### src/rtl/prbs31_checker_ctl.sv
// prbs31_checker_ctl
// Sequencer wrapped around an external PRBS31 generator (LSB-first, same WIDTH)
// so that the pair behaves as a self-synchronising receive checker.
//   IDLE   -> nothing driven to the generator
//   SEED   -> next valid rx word seeds the generator (newest 31 bits)
//   VERIFY -> LOCK_COUNT consecutive clean words are needed to declare lock
//   LOCKED -> every word is checked; UNLOCK_COUNT consecutive bad words drop lock
// Build option: define PRBS_CHK_POPCOUNT_EN to make err_count count bit errors
// (popcount of the mismatch) instead of errored words.
module prbs31_checker_ctl #(
    parameter int WIDTH        = 32,
    parameter int LOCK_COUNT   = 16,
    parameter int UNLOCK_COUNT = 4
) (
    input  logic             clk,
    input  logic             rst,
    input  logic             start,
    input  logic             stop,
    input  logic             clear_counters,
    input  logic             rx_valid,
    input  logic [WIDTH-1:0] rx_data,
    output logic             prbs_init,
    output logic             prbs_update,
    output logic [30:0]      prbs_seed,
    input  logic [WIDTH-1:0] prbs_dout,
    output logic             locked,
    output logic [31:0]      err_count,
    output logic [47:0]      bit_count
);

    localparam logic [1:0] ST_IDLE   = 2'd0;
    localparam logic [1:0] ST_SEED   = 2'd1;
    localparam logic [1:0] ST_VERIFY = 2'd2;
    localparam logic [1:0] ST_LOCKED = 2'd3;

    localparam logic [7:0]  LOCK_N    = 8'(LOCK_COUNT);
    localparam logic [7:0]  UNLOCK_N  = 8'(UNLOCK_COUNT);
    localparam logic [47:0] WORD_BITS = 48'(WIDTH);

    // Registered state
    logic [1:0]       state_q,       state_d;
    logic             locked_q,      locked_d;
    logic [31:0]      err_count_q,   err_count_d;
    logic [47:0]      bit_count_q,   bit_count_d;
    logic [7:0]       good_cnt_q,    good_cnt_d;
    logic [7:0]       bad_cnt_q,     bad_cnt_d;
    logic             cmp_pending_q, cmp_pending_d;
    logic [WIDTH-1:0] rx_d_q,        rx_d_d;

    // Compare datapath
    logic             in_cmp_state;
    logic [WIDTH-1:0] diff;
    logic             word_err;
    logic [31:0]      err_inc;

    // Saturating adders: counters stick at all-ones rather than wrap
    function automatic logic [31:0] sat_add32(input logic [31:0] a, input logic [31:0] b);
        logic [32:0] s;
        s = {1'b0, a} + {1'b0, b};
        return s[32] ? '1 : s[31:0];
    endfunction

    function automatic logic [47:0] sat_add48(input logic [47:0] a, input logic [47:0] b);
        logic [48:0] s;
        s = {1'b0, a} + {1'b0, b};
        return s[48] ? '1 : s[47:0];
    endfunction

    assign in_cmp_state = (state_q == ST_VERIFY) || (state_q == ST_LOCKED);

    // Generator controls depend only on state and rx_valid, so the generator
    // sees them in the same cycle as the word they refer to
    always_comb begin
        prbs_init   = (state_q == ST_SEED) && rx_valid;
        prbs_update = in_cmp_state && rx_valid;
        prbs_seed   = '0;
        // Seed bit 0 is the newest received bit, i.e. the word's MSB
        if (prbs_init) begin
            for (int k = 0; k < 31; k++) begin
                prbs_seed[k] = rx_data[WIDTH-1-k];
            end
        end
    end

    assign diff     = prbs_dout ^ rx_d_q;
    assign word_err = |diff;

`ifdef PRBS_CHK_POPCOUNT_EN
    // Bit-error weight of the current mismatch
    always_comb begin
        err_inc = '0;
        for (int i = 0; i < WIDTH; i++) begin
            err_inc = err_inc + {31'd0, diff[i]};
        end
    end
`else
    assign err_inc = 32'd1;
`endif

    // Next-state: pending compare first, then the new word, then commands
    always_comb begin
        logic cmp_now;
        logic leave;

        state_d       = state_q;
        err_count_d   = err_count_q;
        bit_count_d   = bit_count_q;
        good_cnt_d    = good_cnt_q;
        bad_cnt_d     = bad_cnt_q;
        cmp_pending_d = 1'b0;
        rx_d_d        = rx_d_q;
        leave         = 1'b0;

        // A start/stop in the compare cycle abandons that compare
        cmp_now = cmp_pending_q && in_cmp_state && !start && !stop;

        if (cmp_now) begin
            if (state_q == ST_VERIFY) begin
                if (word_err) begin
                    state_d = ST_SEED;
                    leave   = 1'b1;
                end else begin
                    good_cnt_d = good_cnt_q + 8'd1;
                    if (good_cnt_q + 8'd1 == LOCK_N) begin
                        state_d   = ST_LOCKED;
                        bad_cnt_d = '0;
                    end
                end
            end else begin
                bit_count_d = sat_add48(bit_count_q, WORD_BITS);
                if (word_err) begin
                    err_count_d = sat_add32(err_count_q, err_inc);
                    bad_cnt_d   = bad_cnt_q + 8'd1;
                    if (bad_cnt_q + 8'd1 == UNLOCK_N) begin
                        state_d = ST_SEED;
                        leave   = 1'b1;
                    end
                end else begin
                    bad_cnt_d = '0;
                end
            end
        end

        if (stop) begin
            state_d = ST_IDLE;
        end else if (start) begin
            state_d = ST_SEED;
        end else if (rx_valid) begin
            if (state_q == ST_SEED) begin
                state_d    = ST_VERIFY;
                good_cnt_d = '0;
            end else if (in_cmp_state && !leave) begin
                // Word issued while falling back to SEED is dropped
                cmp_pending_d = 1'b1;
                rx_d_d        = rx_data;
            end
        end

        if (clear_counters) begin
            err_count_d = '0;
            bit_count_d = '0;
        end
    end

    assign locked_d = (state_d == ST_LOCKED);

    // State and counter registers
    always_ff @(posedge clk or posedge rst) begin
        if (rst) begin
            state_q       <= ST_IDLE;
            locked_q      <= 1'b0;
            err_count_q   <= '0;
            bit_count_q   <= '0;
            good_cnt_q    <= '0;
            bad_cnt_q     <= '0;
            cmp_pending_q <= 1'b0;
            rx_d_q        <= '0;
        end else begin
            state_q       <= state_d;
            locked_q      <= locked_d;
            err_count_q   <= err_count_d;
            bit_count_q   <= bit_count_d;
            good_cnt_q    <= good_cnt_d;
            bad_cnt_q     <= bad_cnt_d;
            cmp_pending_q <= cmp_pending_d;
            rx_d_q        <= rx_d_d;
        end
    end

    assign locked    = locked_q;
    assign err_count = err_count_q;
    assign bit_count = bit_count_q;

endmodule

### config.mk
export PLATFORM = asap7
export DESIGN_NAME = prbs31_checker_ctl
export DESIGN_NICKNAME = d
export VERILOG_FILES = /design/src/rtl/prbs31_checker_ctl.sv
export SDC_FILE = /design/constraint.sdc
export NUM_CORES = 1
export LEC_CHECK = 0
export BUFFER_PORTS_ARGS = -buffer_cell BUFx2_ASAP7_75t_R
export CELL_PAD_IN_SITES_DETAIL_PLACEMENT = 1
export CELL_PAD_IN_SITES_GLOBAL_PLACEMENT = 2
export CORE_MARGIN = 3
export CORE_UTILIZATION = 33
export CORNER = BC
export DETAILED_ROUTE_END_ITERATION = 7
export GPL_TIMING_DRIVEN = 0
export PLACE_DENSITY = 0.89
export SLEW_MARGIN = 15
export SYNTH_ARGS = -nofsm -noshare
export SYNTH_HDL_FRONTEND = slang
export SYNTH_SLANG_ARGS = --single-unit
export TNS_END_PERCENT = 10
### constraint.sdc
# times in ps, capacitances in fF
create_clock -name clk -period 278 [get_ports clk]
set_input_delay 55.6 -clock clk [delete_from_list [all_inputs] [get_ports clk]]
set_output_delay 55.6 -clock clk [all_outputs]
set_load 1 [all_outputs]
==> out/metrics.cfg, run 1 <==
[status]
outcome=complete, but fails checks
violations=negative setup slack

[yosys]
synthFlopType=DFFASRHQNx1
yosys.area.top_type_share=0.3896
yosysTopAreaCell=DFFASRHQNx1
netlist_area_um2=124.5
avgSynthCellArea_um2=0.1341
ys_seq_area_frac=0.3896
synth_cell_types=33
synth-async-reset-ratio=1.000
yosys-top-cells-count=INVx1 (146), DFFASRHQNx1 (128), OR3x1 (65)
syn_inst=929
synth_area_leaders=DFFASRHQNx1 (39%), OA211x2 (5.2%), INVx1 (5.1%)
ys_seq_elements=128
synth_most_common_cell=INVx1
yosysWarningCount=1

[cts]
root_buffer=BUFx4
cts_num_sinks=128
clock_path_buffers=2
cts_tree=done
cts_inserted_buffers=17
ctsHoldBuffers=0
clk_pin_slew_ps=13
htreeDepth=4
insertion_delay_ps=68

[drt]
drt-pass1-iter-count=4
vias_per_cell=7.272
dr_total_vias=10580
wl_per_cell_um=2.703
drc_errors=0
antenna_left=0
wirelength_um=3933
dr.first_iter.drc_count=257

[place]
dp_hpwl_um=3012
gp_congestion=0.5763
dpl.cell_count=1382
port_buffers=182

[power]
power.total_uw=1557
ir_drop_v=0.003980
powerDensity_nw_per_um2=9763
p_leak_uw=0.09464

[grt]
grt_usage=0.06979
grt_pass1_vias=9729
grt_pass1_wl_um=5688
globalRouteOverflowTotal=0
grt_max_degree=51

[sta]
max_freq_mhz=3589
slew_viol_final=0
hold_viol_final=0
tightest_slew_ps=103.5
post-route-period-util=1.002
maxSlewHeadroom=0.6767
fin_skew_ps=9.148
rsz0062_at_grt=yes
fin_crit_ps=278.6
worst_slack_ps=-0.6087
setup_viol=2

[worst_setup_path]
r2r-start=rx_d_q[18]
startpoint=rx_d_q[18]
crit_path_max_incr_delay_ps=55
endpoint_kind=flop
critical_path_class=reg -> reg
crit_chain=XNOR2x2 > OR4x1 > NOR2x1 > AND5x1 > BUFx2 > AO221x1 > OA211x2
crit_slowest_cell=DFFASRHQNx1
worst_setup_path_start_kind=flop
r2r_slack_ps=-0.6
cp_max_fo=10
arrival_ps=328
required_ps=328

[cells_and_area]
stdcell_count=1455
areaGrowthSynthToFinish_pct=28.10
ff_latch_area_um2=48.52
filler_cell_count=2412
diodes=0
multi_input_area_um2=65.83
nets=1370
layout-drive-gt1-share=0.3930
postLayoutCoreUtil=0.4293

[floorplanning]
core.rowCount=71
design.die.area_um2=646.5
io_pins=184
floorplan.initialDensity=0.3351
core_area_um2=371.6
die_w_um=25.43
fp.dieH_um=25.43

[flow_run]
cap_violations=0

[min_path]
hold_path.class=in -> async

-- worst paths after layout --
path                                      end  cells after the start
worst max-delay path                   locked                      7
worst min-delay path               rx_d_q[23]                      2
max in group asynchronous       bit_count[27]                      3
min in group clk                   state_q[0]                      2
worst min register to register     rx_d_q[29]                      1
worst max register to register         locked                      7
-- per-layer routing --
layer  wire length (µm)  global-route usage  vias to the layer above
M3                 1811              0.1364                      640
M1                    -                   -                     3872
M4                  585             0.04457                       96
M5                  175             0.02003                        2
M6                    0                   0                        0
M2                 1360              0.1407                     5971
M7                    0                   0                        -
-- power breakdown --
group / internal, µW / switching [µW] / total [µW] / leakage, µW
logic: 144 / 120 / 264 / 0.0762
clock network: 433 / 325 / 758 / 0.00456
registers: 496 / 39.7 / 535 / 0.0139
-- what timing repair did --
action	4_1_cts	5_1_grt
gates resized for setup	16	71
endpoints found under the hold margin	0	0
cloned	0	3
setup buffers	3	35
endpoints found under the setup margin	74	66
pin swaps	8	27
-- area by class of cell --
type,count,share of cell area
clock buffer,21,0.02559
inverter,146,0.04049
buffer,61,0.03126
multi-input combinational,593,0.4126
timing repair buffer,225,0.1176
sequential,128,0.3041
tie,128,0.03509
clock inverter,11,0.007220
tap,142,0.02596
-- through the flow --
stage	hold slack, ps	setup slack [ps]	TNS [ps]	area, µm²
floorplan	39.45	6.022	0	130.1
global placement	40.43	-11.42	-258.1	147.5
detailed placement	40.81	-12.55	-311.1	148.2
CTS	4.913	-7.131	-19.45	154.0
global route	2.962	-4.615	-89.18	159.5
finish	2.864	-0.6087	-0.9238	159.5
-- critical path: cells and delay by family, from the launching register on --
kind / cells / cell delay [ps]
XOR/XNOR: 1 / 30
buffers and inverters: 1 / 32
AO/OA/AOI/OAI: 2 / 47
flip-flops: 1 / 55
AND/OR/NAND/NOR: 3 / 91
-- sequential cells by signal, indices dropped and copies added (netlist names) --
name           cells
bad_cnt_q          8
bit_count         44
cmp_pending_q      1
err_count         32
good_cnt_q         8
locked             1
rx_d_q            32
state_q            2
-- layout by cell type, fill, tap and decap left out, drive strengths merged, types with 44 or more instances in the layout --
cell	synthesis	routed
OR4	47	47
AND2	44	44
TIEHI	1	128
INV	146	156
BUF	61	307
OA211	55	55
DFFASRHQN	128	128
AOI21	44	44
OR3	65	65
NOR2	47	47
-- cells by family (layout without fill, tap and decap cells) --
group / Yosys count / after routing / share of synthesized area
and+or+nand+nor: 303 / 303 / 0.2269
other: 1 / 128 / 0.0003512
xor gates and xnor gates: 46 / 46 / 0.05924
buffers and inverters: 207 / 464 / 0.08722
AOI/OAI and AO/OA: 244 / 244 / 0.2367
DFF: 128 / 128 / 0.3896
No activity file was read; power rests on OpenSTA's default activity.
==> inputs of run 2 (changes only) <==
CORE_MARGIN = 1   (was 3)
HOLD_SLACK_MARGIN = 8.0   (was default)
==> run 2 against run 1 <==
  * The flow still finishes with violations (negative setup slack)
  * Via count fell by 0.69%
  * Die area is 29% lower
  * Cell area shrank 1.5%
  * Critical endpoint is now err_count[28]
  * Hold slack better by 14 ps
  * Sequential share of layout area grew 0.47 points
  * Worst setup slack worse by 0.82 ps
  * Sequential power is essentially flat
  * Routed wire length down 9.9%
  * Critical path depth is the same
  * Non-clock buffer count decreased by 8
  * Register-to-register slack hardly changed
==> out/metrics.cfg, run 2 (same netlist as run 1, synthesis figures left out) <==
[flow_run]
cap_violations=0  ; unchanged

[grt]
grt_pass1_wl_um=5385  ; -5.3%
globalRouteOverflowTotal=0  ; unchanged
grt_max_degree=51  ; unchanged
m3_usage=0.1876  ; +0.05126
m4_usage=0.03443  ; -0.01013
grt_pass1_vias=9809  ; +0.82%
grt_usage=0.09289  ; +0.02310
m2_usage=0.2117  ; +0.07094
busiest_layer=M2

[worst_setup_path]
r2r-start=err_count[5]
crit_path_frequent_cell=OR5x1
required_ps=325  ; -2 ps
crit_slowest_cell=DFFASRHQNx1
arrival_ps=327  ; -2 ps
endpoint_kind=flop
startpoint=err_count[5]
worst_setup_path_start_kind=flop
path_delay_family=simple AND/OR/NAND/NOR gates
crit_path_max_incr_delay_ps=53  ; -3 ps
crit_chain=OR5x1 > OR5x1 > BUFx3 > OR5x2 > OR3x1 > OR4x1 > AOI221x1
critical_path_class=reg -> reg
cp_max_fo=8  ; -2
worst-path-buf-inv=1  ; unchanged

[drt]
dr.first_iter.drc_count=219  ; -15%
drc_errors=0  ; unchanged
vias_per_cell=7.262  ; -0.14%
wirelength_um=3545  ; -9.9%
wl_per_cell_um=2.450  ; -9.4%
antenna_left=0  ; unchanged
drt-pass1-iter-count=4  ; unchanged
dr_total_vias=10510  ; -0.69%

[sta]
slew_viol_final=0  ; unchanged
tightest_slew_ps=92.40  ; -11.06 ps
hold_viol_final=0  ; unchanged
maxSlewHeadroom=0.7112  ; +0.03456
rsz0062_at_grt=yes
worst_slack_ps=-1.427  ; -0.8178 ps
post-route-period-util=1.005  ; +0.002942
fin_skew_ps=4.611  ; -4.537 ps
setup_viol=1  ; -1
max_freq_mhz=3579  ; -0.29%
fin_crit_ps=279.4  ; +0.8178 ps
holdWs_ps=16.69  ; +13.83 ps

[power]
p_leak_uw=0.09022  ; -4.7%
internal-power_uw=1058  ; -1.3%
powerDensity_nw_per_um2=9911  ; +1.5%
p_sw_uw=498.8  ; +2.9%
clkPwrFrac=0.490  ; +0.003
pwr-share-seq=0.345  ; about the same
p_sw_frac=0.3203  ; +0.008989
combPwrFrac=0.166  ; -0.004
power.total_uw=1557  ; about the same
ir_drop_v=0.004261  ; +7.0%

[place]
gp_congestion=0.5709  ; -0.94%
dp_hpwl_um=2686  ; -11%
place_ws_ps=-14.95  ; -2.396 ps
port_buffers=182  ; unchanged

[cells_and_area]
nets=1362  ; -0.58%
layout_common_cells=BUFx2 (225), INVx1 (143), DFFASRHQNx1 (128), TIEHIx1 (128), OR3x1 (64)
largest_reg_flops=44  ; unchanged
final_common_cell=BUFx2
layout-drive-gt1-share=0.3893  ; -0.003721
areaGrowthSynthToFinish_pct=26.15
filler_cell_count=2430  ; +0.75%
diodes=0  ; unchanged

[cts]
cts_inserted_buffers=17  ; unchanged
clock_path_buffers=2  ; unchanged
clk_pin_slew_ps=13  ; about the same
insertion_delay_ps=64  ; -4 ps
root_buffer=BUFx4
cts_tree=done
cts_num_sinks=128  ; unchanged
htreeDepth=4  ; unchanged

[floorplanning]
io_pins=184  ; unchanged
fp.dieH_um=21.43  ; -16%
floorplan.initialDensity=0.3351  ; unchanged
core_area_um2=371.6  ; unchanged
core.rowCount=71  ; unchanged
die_w_um=21.43  ; -16%
design.die.area_um2=459.1  ; -29%

[min_path]
hp-start=rx_data[0]
hold_path.class=in -> reg

[status]
violations=negative setup slack
outcome=complete, but fails checks

==> run 2: timing repair <==
item | CTS | global route
pin swaps | 5 | 6
setup endpoints to repair | 79 | 45
hold buffers | 3 | 0
resized for setup | 14 | 25
setup buffers | 13 | 15
endpoints found under the hold margin | 13 | 0
gates cloned | 0 | 2
==> run 2: final cells by class <==
cell class	instances	area, µm²	share of cell area
flip-flops and latches	128	48.52	0.3088
multi-input cells	593	65.14	0.4146
well taps	142	4.141	0.02635
repair buffers	217	17.06	0.1086
tie cells	128	5.599	0.03563
inverters	146	6.459	0.04111
plain buffers	61	4.899	0.03118
clock buffers	20	3.907	0.02487
clock inverters	12	1.385	0.008816
==> run 2: path summary, 6_finish.rpt <==
kind,slack (ps),end,cells past startpoint
worst min register to register,41,rx_d_q[21],1
worst max-delay path,-1,err_count[28],7
worst min-delay path,17,rx_d_q[0],4
max in group asynchronous,178,bit_count[31],4
worst max register to register,-1,err_count[28],7
min in group asynchronous,20,rx_d_q[25],3
==> run 2: routing by layer <==
layer  share of wire  vias to the layer above  wire, µm
M2              0.38                     5925      1331
M5             0.018                        2        65
M6                 0                        0         0
M7                 0                        -         0
M1                 -                     3856         -
M3              0.49                      642      1747
M4              0.11                       83       400
==> run 2: power by group through the flow <==
| stage | registers, µW | logic (µW) | clock network (µW) |
|---|---|---|---|
| 3_3_place_gp | 549 | 239 | 0 |
| 4_1_cts | 537 | 250 | 774 |
| 6_report | 537 | 258 | 762 |
| 5_1_grt | 538 | 270 | 798 |
| 2_1_floorplan | 542 | 184 | 0 |
| 3_5_place_dp | 548 | 246 | 0 |
==> run 2: worst min-delay path: stages <==
cell and delay, ps:
BUFx2 11, INVx1 4, OA211x2 16, AOI21x1 5
==> run 2: through the flow <==
step | cells | util | setup TNS, ps | area (µm²)
global route | 1447 | 0.4228 | -177.2 | 157.1
global placement | 1380 | 0.3970 | -344.6 | 147.5
finish | 1447 | 0.4228 | -1.427 | 157.1
CTS | 1430 | 0.4173 | -34.22 | 155.1
detailed placement | 1382 | 0.3987 | -334.3 | 148.2
floorplan | 1056 | - | 0 | 130.1
==> inputs of run 3 (changes only) <==
SETUP_SLACK_MARGIN = 20.0   (was default)
==> run 3 against run 2 <==
  * The flow now finishes without violations
  * Cell area is 0.80% higher
  * Register-to-register slack better by 8 ps
  * Hold slack improved by 0.29 ps
  * Maximum frequency grew 2.8%
  * Worst setup slack better by 7.6 ps
  * Sequential share of layout area shrank 0.24 points
==> out/metrics.cfg, run 3 (same netlist as run 1, synthesis figures left out) <==
[drt]
wirelength_um=3585  ; +1.1%
wl_per_cell_um=2.469  ; +0.78%
dr_total_vias=10540  ; +0.26%
drc_errors=0  ; unchanged
vias_per_cell=7.256  ; about the same
drt-pass1-iter-count=4  ; unchanged
dr.first_iter.drc_count=232  ; +5.9%
antenna_left=0  ; unchanged

[place]
dp_hpwl_um=2686  ; unchanged
gp_congestion=0.5709  ; unchanged
dpl_cell_area_um2=148.2  ; unchanged
port_buffers=182  ; unchanged

[power]
ir_drop_v=0.004205  ; -1.3%
powerDensity_nw_per_um2=9878  ; -0.33%
p_leak_uw=0.09216  ; +2.1%
power.total_uw=1564  ; +0.47%

[floorplanning]
fp.dieH_um=21.43  ; unchanged
die_w_um=21.43  ; unchanged
io_pins=184  ; unchanged
core_area_um2=371.6  ; unchanged
floorplan.initialDensity=0.3351  ; unchanged
design.die.area_um2=459.1  ; unchanged
core.rowCount=71  ; unchanged

[grt]
grt_max_degree=51  ; unchanged
grt_pass1_wl_um=5475  ; +1.7%
grt_pass1_vias=9941  ; +1.3%
grt_usage=0.09465  ; +0.001759
globalRouteOverflowTotal=0  ; unchanged

[sta]
fin_setup_tns_ps=0  ; +1.427 ps
fin_crit_ps=271.8  ; -7.615 ps
hold_viol_final=0  ; unchanged
fin_skew_ps=4.822  ; +0.2107 ps
tightest_slew_ps=92.05  ; -0.3567 ps
rsz0062_at_grt=yes
setup_viol=0  ; -1
max_freq_mhz=3679  ; +2.8%
holdWs_ps=16.98  ; +0.2944 ps
post-route-period-util=0.9777  ; -0.02739
maxSlewHeadroom=0.7124  ; +0.001114
slew_viol_final=0  ; unchanged

[cts]
cts_num_sinks=128  ; unchanged
clock_path_buffers=2  ; unchanged
cts_tree=done
insertion_delay_ps=64  ; about the same
clk_pin_slew_ps=13  ; about the same
cts_inserted_buffers=17  ; unchanged
root_buffer=BUFx4
htreeDepth=4  ; unchanged

[cells_and_area]
nets=1367  ; +0.37%
postLayoutCoreUtil=0.4261  ; +0.003374
final_common_cell=BUFx2
stdcell_area_um2=158.4  ; +0.80%
filler_cell_count=2426  ; -0.16%
layout_common_cells=BUFx2 (226), INVx1 (143), DFFASRHQNx1 (128), TIEHIx1 (128), OR3x1 (63)
largest_reg_flops=44  ; unchanged
layout-drive-gt1-share=0.3916  ; +0.002331
diodes=0  ; unchanged
areaGrowthSynthToFinish_pct=27.16

[flow_run]
cap_violations=0  ; unchanged

[worst_setup_path]
worst_setup_path_start_kind=flop
arrival_ps=319  ; -8 ps
cp_max_fo=8  ; unchanged
required_ps=325  ; about the same
critical_path_class=reg -> reg
crit_chain=OR4x2 > OR5x1 > BUFx3 > OR5x1 > OR3x1 > OR4x1 > AOI221x1
crit_path_max_incr_delay_ps=49  ; -4 ps
endpoint_kind=flop
crit_path_frequent_cell=OR5x1
crit_slowest_cell=DFFASRHQNx1

[min_path]
hold_path.class=in -> reg

[status]
outcome=finished, final reports clean

[run 3: cell types whose count changed in the layout (fill, tap and decap cells not counted), sizes merged]
| cell | change |
|---|---|
| BUF | +4 |
| INV | +1 |
[run 3: worst max-delay path, delay by kind of cell, from the launching register on]
family	cells	cell delay [ps]
buffers and inverters	1	19
AO/OA/AOI/OAI	1	12
AND/OR/NAND/NOR	5	173
flip-flops	1	49
[run 3: routing by layer]
layer | track usage | vias up | wire, µm
M1 | - | 3866 | -
M2 | 0.2147 | 5916 | 1357
M3 | 0.1925 | 665 | 1772
M4 | 0.03477 | 86 | 390
M5 | 0.01912 | 2 | 65
M6 | 0 | 0 | 0
M7 | 0 | - | 0
[run 3: power breakdown]
| group | switching (µW) | leakage, µW | total (µW) | internal (µW) |
|---|---|---|---|---|
| clock | 339 | 0.00463 | 762 | 423 |
| sequential | 39.5 | 0.0139 | 535 | 496 |
| combinational | 124 | 0.0736 | 267 | 143 |
| total | 502 | 0.0922 | 1560 | 1060 |
[run 3: metrics by stage]
step	std cells	setup slack, ps
2_1_floorplan	1056	6.022
3_3_place_gp	1380	-14.92
3_5_place_dp	1382	-14.95
4_1_cts	1451	7.979
5_1_grt	1452	1.511
6_report	1452	6.188
[run 3: repair_timing]
action / in CTS / in global routing
hold endpoints to repair: 13 / 0
setup endpoints to repair: 108 / 134
cloned: 3 / 0
resized for setup: 31 / 24
pin swaps: 6 / 10
setup buffers: 31 / 1
hold buffers: 3 / 0
[run 3: path summary, 6_finish.rpt]
check / from / endpoint / slack [ps] / cells past startpoint
setup / recovery: err_count[3] / err_count[28] / 6 / 7
hold / removal: rx_data[0] / rx_d_q[0] / 17 / 4
setup reg to reg: err_count[3] / err_count[28] / 6 / 7
hold reg to reg: rx_d_q[21] / rx_d_q[21] / 41 / 1
max in group asynchronous: rst / bit_count[31] / 180 / 4
min in group asynchronous: rst / rx_d_q[25] / 19 / 3
[run 3: layout make-up]
cell class,instances,area [µm²],share of cell area
clock buffers,20,3.907,0.02467
repair buffers,221,17.74,0.1120
tie cells,128,5.599,0.03535
flip-flops and latches,128,48.52,0.3064
inverters,146,6.474,0.04088
repair inverters,1,0.05832,0.0003683
plain buffers,61,4.811,0.03038
clock inverters,12,1.385,0.008746
multi-input cells,593,65.73,0.4150
well taps,142,4.141,0.02615
